## config.mk

```make
export PLATFORM = ihp-sg13g2
export DESIGN_NAME = bus_watchdog
export DESIGN_NICKNAME = d
export VERILOG_FILES = /design/src/rtl/bus_watchdog.sv
export SDC_FILE = /design/constraint.sdc
export NUM_CORES = 1
export LEC_CHECK = 0
export ABC_CLOCK_PERIOD_IN_PS = 2800
export BUFFER_PORTS_ARGS = -buffer_cell sg13g2_buf_2
export CORE_AREA = 24 24 87 90
export DETAILED_ROUTE_END_ITERATION = 7
export DIE_AREA = 0 0 111 114
export GPL_ROUTABILITY_DRIVEN = 0
export PLACE_DENSITY = 0.7
export SYNTH_ARGS = -nofsm -noshare
export SYNTH_HDL_FRONTEND = slang
export SYNTH_SLANG_ARGS = --single-unit
```

## constraint.sdc

```tcl
create_clock -name clk -period 2.8 [get_ports clk]
set_input_delay 0.56 -clock clk [delete_from_list [all_inputs] [get_ports clk]]
set_output_delay 0.56 -clock clk [all_outputs]
set_load 0.01 [all_outputs]
```

## src/rtl/bus_watchdog.sv

```systemverilog
// Bus cycle watchdog: times unterminated 68k bus cycles against a programmable limit,
// raises BERR on timeout and counts faults. Optional rerun (HALT+BERR) via BUS_WATCHDOG_RERUN_EN.
module bus_watchdog #(
  parameter int unsigned CNT_W = 8,
  parameter int unsigned ERR_W = 4
) (
  input  logic             clk,
  input  logic             reset,
  input  logic             count,
  input  logic             ack,
  input  logic [CNT_W-1:0] timeout_limit,
  output logic             berr,
  output logic             halt,
  output logic             timeout_pulse,
  output logic             busy,
  output logic [ERR_W-1:0] err_count
);

  localparam int unsigned CMP_W = CNT_W + 1;

  typedef enum logic [1:0] {IDLE, COUNT, DONE, FAULT} state_t;

  state_t           state_q, state_n;
  logic [CNT_W-1:0] timer_q, timer_n;
  logic             berr_n, pulse_n, busy_n;
  logic [ERR_W-1:0] err_n;
  logic             limit_zero, limit_hit, fault_entry;

`ifdef BUS_WATCHDOG_RERUN_EN
  logic halt_n, pend_q, pend_n;
`endif

  // Widened compare so a timer at the top of its range can never wrap past the limit.
  assign limit_zero = (timeout_limit == '0);
  assign limit_hit  = (CMP_W'(timer_q) + CMP_W'(1)) >= CMP_W'(timeout_limit);

  // Next-state and next-output logic
  always_comb begin
    state_n     = state_q;
    timer_n     = timer_q;
    berr_n      = berr;
    pulse_n     = 1'b0;
    err_n       = err_count;
    fault_entry = 1'b0;

    case (state_q)
      IDLE, COUNT: begin
        if (!count) begin
          state_n = IDLE;
          timer_n = '0;
        end else if (ack || limit_zero) begin
          state_n = DONE;
        end else begin
          timer_n = timer_q + CNT_W'(1);
          if (limit_hit) begin
            state_n     = FAULT;
            fault_entry = 1'b1;
          end else begin
            state_n = COUNT;
          end
        end
      end
      DONE, FAULT: begin
        if (!count) begin
          state_n = IDLE;
          timer_n = '0;
        end
      end
      default: state_n = IDLE;
    endcase

    if (fault_entry) begin
      berr_n  = 1'b1;
      pulse_n = 1'b1;
      if (!(&err_count)) err_n = err_count + ERR_W'(1);
    end
    if (state_n == IDLE) berr_n = 1'b0;
    busy_n = (state_n != IDLE);

`ifdef BUS_WATCHDOG_RERUN_EN
    // First fault requests a rerun; a second consecutive fault gives up with BERR alone.
    halt_n = halt;
    pend_n = pend_q;
    if (fault_entry) begin
      halt_n = !pend_q;
      pend_n = !pend_q;
    end
    if (state_n == DONE && state_q != DONE) pend_n = 1'b0;
    if (state_n == IDLE) halt_n = 1'b0;
`endif
  end

  always_ff @(posedge clk) begin
    if (reset) begin
      state_q       <= IDLE;
      timer_q       <= '0;
      berr          <= 1'b0;
      timeout_pulse <= 1'b0;
      busy          <= 1'b0;
      err_count     <= '0;
    end else begin
      state_q       <= state_n;
      timer_q       <= timer_n;
      berr          <= berr_n;
      timeout_pulse <= pulse_n;
      busy          <= busy_n;
      err_count     <= err_n;
    end
  end

`ifdef BUS_WATCHDOG_RERUN_EN
  always_ff @(posedge clk) begin
    if (reset) begin
      halt   <= 1'b0;
      pend_q <= 1'b0;
    end else begin
      halt   <= halt_n;
      pend_q <= pend_n;
    end
  end
`else
  assign halt = 1'b0;
`endif

endmodule

```

==> summary.md, run 1 <==
| Metric | Value |
|---|---|
| Crit path largest cell delay | 0.31 ns |
| Max-slew violations | 0 |
| Area leader, netlist | dfrbpq_1 |
| Ys flop type | dfrbpq_1 |
| Gr usage total | 0.0417 |
| Via count | 986 |
| I/O Buffers | 18 |
| Synth top area cells | dfrbpq_1 (40%), nor2_1 (5.2%), a21oi_1 (5.1%) |
| Worst EP arrival | 1.80 ns |
| Post-CTS Resized | 0 |
| WS Path Type | flip-flop to flip-flop |
| Highest clock rate | 570 MHz |
| Crit path required time | 2.85 ns |
| Clock Skews | 0.00899 ns |
| DRT iter0 DRCs | 50 |
| CTS Buf Count | 5 |
| Final hold viol count | 0 |
| Delay-heaviest family, CP | simple AND/OR/NAND/NOR gates |
| Placed insts | 163 |
| First-pass DRT Iterations | 4 |
| Sequential share of the synthesized area | 0.397 |
| Hold slack | 0.295 ns |
| Worst path slowest cell | nand4_1 |
| Critical path launch point | timer_q[1] |
| WP buf/inv | 2 |
| FF-to-FF End | err_count[1] |
| Tap cells | 0 |
| Share of layout cells above drive strength 1 | 0.149 |
| Root Buffer | buf_2 |
| R2R Setup Slk | 1.05 ns |
| Setup TNS | 0 ns |
| WP depth | 9 |
| Number of max-fanout violations in the final report | 0 |
| WL final | 3540 um |
| TritonCTS clock tree | built |
| Routed wl Metal3 | 1500 um |
| Worst-path maximum fanout | 6 |
| Num ports | 20 |
| Post-route DRC | 0 |
| DR WL/cell | 21.1 um |
| Minimum clock period | 1.75 ns |
| Fillers | 236 |
| Final setup margin | 1.05 ns |
| Largest net degree at the start of global routing | 9 |
| Vias/cell | 5.87 |
| Fin nets | 182 |
| Gr ovfl total | 0 |
| Worst-path clk slew | 0.05 ns |
| Fin cells | 168 |
| CP Capture Point | err_count[1] |
| Pleak | 104 nW |
| Most common library cells after synthesis | dfrbpq_1 (16), nor2_1 (14), a21oi_1 (11), nand2b_1 (10), inv_1 (7) |
| Share of the synthesized area in the top cell type | 0.397 |
| Final setup viols | 0 |
| CP startpoint kind | flip-flop |
| H-tree lvl count | 2 |
| First-pass GRT wire length | 5680 um |
| DR WL Metal4 | 119 um |
| Num rows | 16 |
| PwrDens | 195 nW/um^2 |
| Initial antenna violation count | 0 |
| Yosys Warn Count | 1 |
| Crit end category | flip-flop |
| R2r startpoint | timer_q[1] |
| ANT cells | 0 |
| RSZ-0062 raised after global routing | no |
| Count leader, synth | dfrbpq_1 |
| Area grow syn2layout | 11.5% |
| Wl on Metal2 | 1920 um |
| Tightest Pin Transition | 0.325 ns |
| Fin crit share | 0.626 |
| Syn Inst Count | 133 |
| CP cell instances | buf_1 -> nand4_1 -> a21oi_1 -> or2_1 -> nand3_1 -> o21ai_1 -> buf_1 -> nand3_1 -> a221oi_1 |
| Mapped cell area | 1970 um^2 |
| Hold Buf Count CTS | 0 |
| Reg area | 784 um^2 |
| Area of the core | 3800 um^2 |
| Top routing layer in use | Metal4 |
| Mean Syn Cell Area | 14.8 um^2 |
| Reg2Reg Depth | 9 |
| Vias in the first global route | 967 |
| Post-CTS setup buffer count | 0 |
| Die area | 12700 um^2 |
| DP Worst Slack | 0.961 ns |
| Die Span X | 111 um |
| Final ANT Viol Nets | 0 |
| Hold WC Path Type | flip-flop to flip-flop |
| Worst IR drop on VDD | 1.36 mV |
| Yosys cell types | 29 |
| Dpl hpwl | 2820 um |
| Clock Latency Late Sink | 0.19 ns |
| Clock Sinks | 16 |
| Initial core utilization | 0.519 |
| Final Util | 0.578 |
| Multi-input gate area | 1000 um^2 |
| Rel. slew slack | 0.870 |
| Max Cap Violations | 0 |
| Outcome | finished clean |
| Clk buf depth | 2 |
| Register bit total from synthesis | 16 |
| Die height | 114 um |
==> sequential cells by signal, indices dropped and copies added, names as in the netlist <==
signal and flops:
timeout_pulse 1, berr 1, state_q 1, timer_q 8, err_count 4, busy 1
==> kinds of logic (layout without fill, tap and decap cells) <==
group / count (synthesis) / after routing / share of synthesized area
DFF: 16 / 16 / 0.397
buffers and inverters: 16 / 36 / 0.0874
and+or+nand+nor: 65 / 65 / 0.309
AOI/OAI and AO/OA: 24 / 24 / 0.125
other: 2 / 17 / 0.00736
xor gates and xnor gates: 10 / 10 / 0.0736
==> through the flow <==
step                total power, W  cell area (um^2)
CTS                       0.000431              2200
global placement          0.000344              2150
global route              0.000445              2200
floorplan                 0.000335              2080
detailed placement        0.000345              2150
finish                    0.000429              2200
==> report_power, final <==
group / switching, W / internal, W / total (W)
Sequential: 0.000000894 / 0.000310 / 0.000311
Combinational: 0.0000177 / 0.0000126 / 0.0000304
Clock: 0.0000524 / 0.0000354 / 0.0000878
==> area by class of cell <==
type                    instances  share of cell area
repair buffers                 24              0.0941
tie cells                      17              0.0561
clock buffers                   5              0.0206
flip-flops and latches         16               0.356
inverters                       7              0.0173
multi-input cells              99               0.455
==> routing by layer <==
layer   global-route usage  up-vias
Metal5                   0        -
Metal4                   0        0
Metal3              0.0648       24
Metal2               0.108      443
Metal1                   -      519
==> cells in the final DEF (no fill, tap or decap), types with 4 or more instances in the layout <==
master    instances
nand2_1           6
nand2b_1         10
tiehi            16
nor2_1           14
inv_1             7
nand4_1           4
xnor2_1           5
xor2_1            5
a21oi_1          11
o21ai_1           4
nor2b_1           4
buf_2            23
and2_1            4
nand3_1           6
buf_1             6
dfrbpq_1         16
a22oi_1           4
==> worst min-delay path by stage <==
stage / startpoint / endpoint / slack, ns / cells past startpoint
floorplan: berr / berr / 0.29 / 2
global placement: berr / berr / 0.28 / 2
detailed placement: berr / berr / 0.29 / 2
CTS: berr / berr / 0.30 / 2
global route: berr / berr / 0.33 / 2
finish: berr / berr / 0.29 / 2
==> worst reg2reg max path: stages, from the launching register on <==
cell and delay (ns):
dfrbpq_1 0.24, buf_1 0.14, nand4_1 0.31, a21oi_1 0.14
or2_1 0.09, nand3_1 0.07, o21ai_1 0.22, buf_1 0.17
nand3_1 0.09, a221oi_1 0.15
Note: power is estimated with default switching activity, not from simulation.
==> inputs of run 2 (changes only) <==
Settings changed: ABC_AREA set to 1, ABC_CLOCK_PERIOD_IN_PS 2800 to 1700, PLACE_DENSITY 0.7 to 0.66.
Clock period 2.8 ns to 1.7 ns, I/O delays scaled along.
==> run 2 against run 1 <==
  * Total power grew 64%
  * Clock-buffer cell count is the same
  * Flip-flop and latch count is the same
  * Final cell count grew 6.5%
  * Core utilization shrank 2.0 points
  * Register-to-register slack lost 0.85 ns
==> summary.md, run 2 <==
| Metric | Value |
|---|---|
| Most common library cells after synthesis | nand2_1 (30), inv_1 (22), nor2_1 (17), dfrbpq_1 (16), a21oi_1 (7) (was dfrbpq_1 (16), nor2_1 (14), a21oi_1 (11), nand2b_1 (10), inv_1 (7)) |
| Mean Syn Cell Area | 12.8 um^2 (was 14.8 um^2) |
| TritonCTS clock tree | built (unchanged) |
| Initial antenna violation count | 0 (unchanged) |
| Crit path required time | 1.78 ns (was 2.85 ns) |
| Largest net degree at the start of global routing | 7 (was 9) |
| Max-slew violations | 0 (unchanged) |
| Top Registers | timer_q (8), err_count (4) (unchanged) |
| Post-CTS setup buffer count | 0 (unchanged) |
| Max Cap Violations | 0 (unchanged) |
| Ys flop type | dfrbpq_1 (unchanged) |
| Share of the synthesized area in the top cell type | 0.432 (was 0.397) |
| First-pass GRT wire length | 5620 um (was 5680 um) |
| Clock Latency Late Sink | 0.19 ns (about the same) |
| Final hold viol count | 0 (unchanged) |
| Area of the core | 3800 um^2 (unchanged) |
| Most common cell after layout, fill and taps aside | nand2_1 (was buf_2) |
| Syn Inst Count | 142 (was 133) |
| Clock Sinks | 16 (unchanged) |
| DR WL/cell | 19.6 um (was 21.1 um) |
| Area leader, netlist | dfrbpq_1 (unchanged) |
| Gr usage total | 0.0424 (was 0.0417) |
| Initial core utilization | 0.477 (was 0.519) |
| Register bit total from synthesis | 16 (unchanged) |
| Final ANT Viol Nets | 0 (unchanged) |
| Vias in the first global route | 956 (was 967) |
| Vias/cell | 5.28 (was 5.87) |
| Area grow syn2layout | 17.1% (was 11.5%) |
| Commonest cells after routing, fill and taps aside | nand2_1 (30), buf_2 (23), inv_1 (22) (was buf_2 (23), dfrbpq_1 (16), tiehi (16)) |
| RSZ-0062 raised after global routing | no (unchanged) |
| Tightest Pin Transition | 0.233 ns (was 0.325 ns) |
| Hold Buf Count CTS | 0 (unchanged) |
| Crit end category | flip-flop (unchanged) |
| WL final | 3510 um (was 3540 um) |
| Fin crit share | 0.882 (was 0.626) |
| Yosys Warn Count | 1 (unchanged) |
| Worst-path clk slew | 0.05 ns (about the same) |
| H-tree lvl count | 2 (unchanged) |
| Sequential share of the synthesized area | 0.432 (was 0.397) |
| ANT cells | 0 (unchanged) |
| Share of layout cells above drive strength 1 | 0.173 (was 0.149) |
| CP startpoint kind | flip-flop (unchanged) |
| Num ports | 20 (unchanged) |
| Hold WC Path Type | flip-flop to flip-flop (unchanged) |
| Tap cells | 0 (unchanged) |
| Num rows | 16 (unchanged) |
| Dpl hpwl | 2870 um (was 2820 um) |
| Die Span X | 111 um (unchanged) |
| I/O Buffers | 18 (unchanged) |
| Clock Skews | 0.00291 ns (was 0.00899 ns) |
| Worst-path maximum fanout | 6 (unchanged) |
| Design area | 2120 um^2 (was 2200 um^2) |
| PwrDens | 331 nW/um^2 (was 195 nW/um^2) |
| Fillers | 244 (was 236) |
| Rel. slew slack | 0.907 (was 0.870) |
| Final setup viols | 0 (unchanged) |
| Mapped cell area | 1810 um^2 (was 1970 um^2) |
| Highest clock rate | 667 MHz (was 570 MHz) |
| Worst IR drop on VDD | 2.85 mV (was 1.36 mV) |
| Clk buf depth | 2 (unchanged) |
| Placed Area | 2080 um^2 (was 2150 um^2) |
| Max FFs per register | 8 (unchanged) |
| Count leader, synth | nand2_1 (was dfrbpq_1) |
| Via count | 946 (was 986) |
| Setup TNS | 0 ns (unchanged) |
| Post-route DRC | 0 (unchanged) |
| DRT iter0 DRCs | 86 (was 50) |
| Number of max-fanout violations in the final report | 0 (unchanged) |
| Largest Register | timer_q (unchanged) |
| Fin nets | 193 (was 182) |
| Outcome | finished clean (unchanged) |
| WS Path Type | flip-flop to flip-flop (unchanged) |
| Root Buffer | buf_2 (unchanged) |
| Final Util | 0.559 (was 0.578) |
| Worst EP arrival | 1.58 ns (was 1.80 ns) |
| CTS Buf Count | 5 (unchanged) |
| Pleak | 108 nW (was 104 nW) |
| Gr ovfl total | 0 (unchanged) |
| Yosys cell types | 24 (was 29) |
| Synth top area cells | dfrbpq_1 (43%), nand2_1 (12%), nor2_1 (6.8%) (was dfrbpq_1 (40%), nor2_1 (5.2%), a21oi_1 (5.1%)) |
| Die height | 114 um (unchanged) |
| First-pass DRT Iterations | 4 (unchanged) |
| Minimum clock period | 1.50 ns (was 1.75 ns) |
| Die area | 12700 um^2 (unchanged) |
| Post-CTS Resized | 0 (unchanged) |
-- run 2: cell count changes in the layout (fill, tap and decap cells not counted), moves of 5 or more --
| cell | before | now |
|---|---|---|
| nand2_1 | 6 | 30 |
| inv_1 | 7 | 22 |
| nand2b_1 | 10 | 3 |
| buf_1 | 6 | 1 |
| nand2_2 | 0 | 5 |
| xor2_1 | 5 | 0 |
-- run 2: area by class of cell --
cell class	instances	area, um^2	share of cell area
tie	17	123	0.0581
timing repair buffer	19	171	0.0803
clock buffer	5	45.4	0.0213
multi-input combinational	100	882	0.415
sequential	16	784	0.369
inverter	22	120	0.0564
-- run 2: per-layer routing --
layer | global-route usage | share of wire | wire length (um)
Metal4 | 0 | 0.040 | 142
Metal5 | 0 | 0 | 0
Metal2 | 0.109 | 0.50 | 1770
Metal3 | 0.0665 | 0.46 | 1600
-- run 2: cells by family (layout without fill, tap and decap cells) --
kind of cell | Yosys count | in the layout | share of synthesized area
xor gates and xnor gates | 3 | 3 | 0.0240
DFF | 16 | 16 | 0.432
buffers and inverters | 24 | 46 | 0.0740
and+or+nand+nor | 81 | 81 | 0.375
AOI/OAI and AO/OA | 16 | 16 | 0.0870
other | 2 | 17 | 0.00800
-- run 2: worst max-delay path, stage by stage (launching register included) --
cell and delay [ns]:
dfrbpq_1 0.25, nand3_1 0.17, nor2_2 0.13, nand4_1 0.18, nand2b_1 0.12, nand2_2 0.08
a21oi_2 0.07, nand2_2 0.06, nand2_2 0.05, nand2_2 0.09, nor2b_2 0.08, nand2_1 0.05
nor2b_1 0.07
-- run 2: final timing paths --
path / from / to / slack (ns) / cells after the start
worst min-delay path: err_count[2] / err_count[2] / 0.32 / 2
worst max-delay path: timer_q[0] / err_count[1] / 0.20 / 12
worst min register to register: err_count[2] / err_count[2] / 0.32 / 2
worst max register to register: timer_q[0] / err_count[1] / 0.20 / 12
-- run 2: through the flow --
stage | hold slack [ns] | power, W | instances | worst slack, ns
after floorplan | 0.276 | 0.000549 | 157 | 0.447
after global placement | 0.304 | 0.000566 | 174 | 0.153
after detailed placement | 0.311 | 0.000567 | 174 | 0.150
after CTS | 0.324 | 0.000708 | 179 | 0.210
after global routing | 0.346 | 0.000733 | 179 | 0.0291
final | 0.318 | 0.000703 | 179 | 0.200
-- run 2: where the power goes --
group / total (W) / switching, W / internal, W
registers: 0.000515 / 0.00000265 / 0.000512
clock network: 0.000142 / 0.0000842 / 0.0000582
logic: 0.0000455 / 0.0000279 / 0.0000175
total: 0.000703 / 0.000115 / 0.000588
==> inputs of run 3 (changes only) <==
Settings changed: BUFFER_PORTS_ARGS -buffer_cell sg13g2_buf_2 to -buffer_cell sg13g2_buf_4.
==> run 3 against run 2 <==
  * Flip-flop and latch count stayed put
  * Sequential power about the same
  * Clock skew is 0.0032 ns higher
  * Register-to-register slack improved by 0.02 ns
  * Critical path depth is the same
  * Cell area grew 4.6%
  * Final cell count is the same
  * Non-clock buffer count unchanged
  * Wire length is 5.4% lower
  * Die area did not move
  * Sequential share of layout area fell by 1.6 points
  * Global-route usage shrank 0.15 points
  * Critical path type unchanged
==> summary.md, run 3 (synthesis gave the netlist of run 2 again) <==
| Metric | Value |
|---|---|
| Final Util | 0.584 (was 0.559) |
| Rel. slew slack | 0.896 (was 0.907) |
| DRT iter0 DRCs | 62 (was 86) |
| RSZ-0062 raised after global routing | no (unchanged) |
| WP buf/inv | 1 (was 0) |
| Gr ovfl total | 0 (unchanged) |
| R2R Setup Slk | 0.22 ns (was 0.20 ns) |
| Die height | 114 um (unchanged) |
| Commonest cells after routing, fill and taps aside | nand2_1 (30), inv_1 (22), buf_4 (18) (was nand2_1 (30), buf_2 (23), inv_1 (22)) |
| Combinational Power Share | 0.073 (was 0.065) |
| Worst IR drop on VDD | 4.63 mV (was 2.85 mV) |
| Worst EP arrival | 1.53 ns (was 1.58 ns) |
| Max-slew violations | 0 (unchanged) |
| CP cell instances | nand3_1 -> nor2_2 -> nand4_1 -> nand2b_1 -> nand2_2 -> a21oi_2 -> nand2_2 -> nand2_2 -> nand2_2 -> inv_1 -> a21oi_1 -> nor2_1 (was nand3_1 -> nor2_2 -> nand4_1 -> nand2b_1 -> nand2_2 -> a21oi_2 -> nand2_2 -> nand2_2 -> nand2_2 -> nor2b_2 -> nand2_1 -> nor2b_1) |
| Highest clock rate | 677 MHz (was 667 MHz) |
| Tightest Pin Transition | 0.261 ns (was 0.233 ns) |
| Hold WC Path Type | primary input to flip-flop (was flip-flop to flip-flop) |
| ANT cells | 0 (unchanged) |
| Die area | 12700 um^2 (unchanged) |
| Post-route DRC | 0 (unchanged) |
| Root Buffer | buf_2 (unchanged) |
| Worst-path maximum fanout | 6 (unchanged) |
| Post-CTS setup buffer count | 0 (unchanged) |
| Clk buf depth | 2 (unchanged) |
| Worst-path clk slew | 0.05 ns (about the same) |
| Num rows | 16 (unchanged) |
| Post-CTS Resized | 0 (unchanged) |
| TritonCTS clock tree | built (unchanged) |
| Hold wc startpoint | reset (was err_count[2]) |
| Number of max-fanout violations in the final report | 0 (unchanged) |
| First-pass DRT Iterations | 3 (was 4) |
| Hold slack | 0.304 ns (was 0.318 ns) |
| CP startpoint kind | flip-flop (unchanged) |
| Clock Skews | 0.00610 ns (was 0.00291 ns) |
| Setup TNS | 0 ns (unchanged) |
| Hold depth | 2 (unchanged) |
| Internal | 0.000594 W (was 0.000588 W) |
| WS Path Type | flip-flop to flip-flop (unchanged) |
| Most common cell after layout, fill and taps aside | nand2_1 (unchanged) |
| Vias/cell | 5.11 (was 5.28) |
| Final hold viol count | 0 (unchanged) |
| Hold Buf Count CTS | 0 (unchanged) |
| R2r startpoint | timer_q[0] (unchanged) |
| Fin nets | 193 (unchanged) |
| Hold EP | timeout_pulse (was err_count[2]) |
| Die Span X | 111 um (unchanged) |
| Outcome | finished clean (unchanged) |
| Via count | 915 (was 946) |
| Area grow syn2layout | 22.5% (was 17.1%) |
| Sw frac | 0.153 (was 0.163) |
| Fin crit share | 0.869 (was 0.882) |
| PwrDens | 316 nW/um^2 (was 331 nW/um^2) |
| Sw Pwr | 0.000108 W (was 0.000115 W) |
| Vias in the first global route | 1003 (was 956) |
| Clock Latency Late Sink | 0.18 ns (was 0.19 ns) |
| Crit path required time | 1.75 ns (was 1.78 ns) |
| Final ANT Viol Nets | 0 (unchanged) |
| Minimum clock period | 1.48 ns (was 1.50 ns) |
| Initial antenna violation count | 0 (unchanged) |
| Pleak | 102 nW (was 108 nW) |
| Max Cap Violations | 0 (unchanged) |
| H-tree lvl count | 2 (unchanged) |
| Fin cells | 179 (unchanged) |
| Worst path slowest cell | dfrbpq_1 (unchanged) |
| First-pass GRT wire length | 5670 um (was 5620 um) |
| Share of layout cells above drive strength 1 | 0.173 (unchanged) |
| Clk pwr share | 0.193 (was 0.203) |
| Initial core utilization | 0.477 (unchanged) |
| Largest Register | timer_q (unchanged) |
| DP Worst Slack | 0.137 ns (was 0.150 ns) |
| Gr usage total | 0.0409 (was 0.0424) |
| Top Registers | timer_q (8), err_count (4) (unchanged) |
| Tap cells | 0 (unchanged) |
| Largest net degree at the start of global routing | 7 (unchanged) |
| Reg2Reg Depth | 12 (unchanged) |
| I/O Buffers | 18 (unchanged) |
| CTS Buf Count | 5 (unchanged) |
| DR WL/cell | 18.6 um (was 19.6 um) |
| Area of the core | 3800 um^2 (unchanged) |
| Final setup margin | 0.222 ns (was 0.200 ns) |
| Crit-path most repeated cell | nand2_2 (unchanged) |
| Sequential power share | 0.734 (was 0.733) |
| Clock Sinks | 16 (unchanged) |
| Crit end category | flip-flop (unchanged) |
| Delay-heaviest family, CP | simple AND/OR/NAND/NOR gates (unchanged) |
| Final setup viols | 0 (unchanged) |
| Num ports | 20 (unchanged) |
| Placed insts | 174 (unchanged) |
| Dpl hpwl | 2870 um (about the same) |
| FF-to-FF End | err_count[3] (was err_count[1]) |
| Crit path largest cell delay | 0.25 ns (about the same) |
| Max FFs per register | 8 (unchanged) |
| WL final | 3320 um (was 3510 um) |
run 3: worst register-to-register path: stages, from the launching register on:
cell	delay [ns]
dfrbpq_1	0.25
nand3_1	0.16
nor2_2	0.11
nand4_1	0.17
nand2b_1	0.11
nand2_2	0.08
a21oi_2	0.07
nand2_2	0.06
nand2_2	0.05
nand2_2	0.09
inv_1	0.06
a21oi_1	0.07
nor2_1	0.06
run 3: final cells by class:
type | instances | area, um^2
Clock buffer | 5 | 45.4
Fill cell | 238 | 1580
Inverter | 22 | 120
Multi-Input combinational cell | 100 | 882
Sequential cell | 16 | 784
Tie cell | 17 | 123
Timing Repair Buffer | 19 | 269
run 3: how the worst max path moves through the flow:
stage / startpoint / end / slack (ns) / depth (start not counted)
final: timer_q[0] / err_count[3] / 0.22 / 12
after global routing: timer_q[0] / err_count[3] / 0.006 / 14
after CTS: timer_q[0] / err_count[3] / 0.24 / 12
after detailed placement: timeout_limit[5] / timer_q[2] / 0.14 / 9
after global placement: timeout_limit[5] / timer_q[6] / 0.15 / 9
after floorplan: timer_q[0] / err_count[1] / 0.45 / 12
run 3: power by group through the flow:
stage               Sequential (W)  Clock [W]  Combinational (W)
finish                    0.000515   0.000135          0.0000511
global route              0.000515   0.000156          0.0000573
CTS                       0.000515   0.000140          0.0000506
global placement          0.000522          0          0.0000506
detailed placement        0.000522          0          0.0000504
floorplan                 0.000522          0          0.0000272
run 3: metal layers:
metal | vias to the layer above | track usage | wire, um
Metal5 | - | 0 | 0
Metal4 | 0 | 0.000771 | 52
Metal3 | 6 | 0.0668 | 1490
Metal2 | 395 | 0.101 | 1780
Metal1 | 514 | - | -
run 3: through the flow:
step / instance area (um^2) / total power, W
floorplan: 1920 / 0.000549
global placement: 2180 / 0.000573
detailed placement: 2180 / 0.000573
CTS: 2220 / 0.000705
global route: 2220 / 0.000727
finish: 2220 / 0.000702
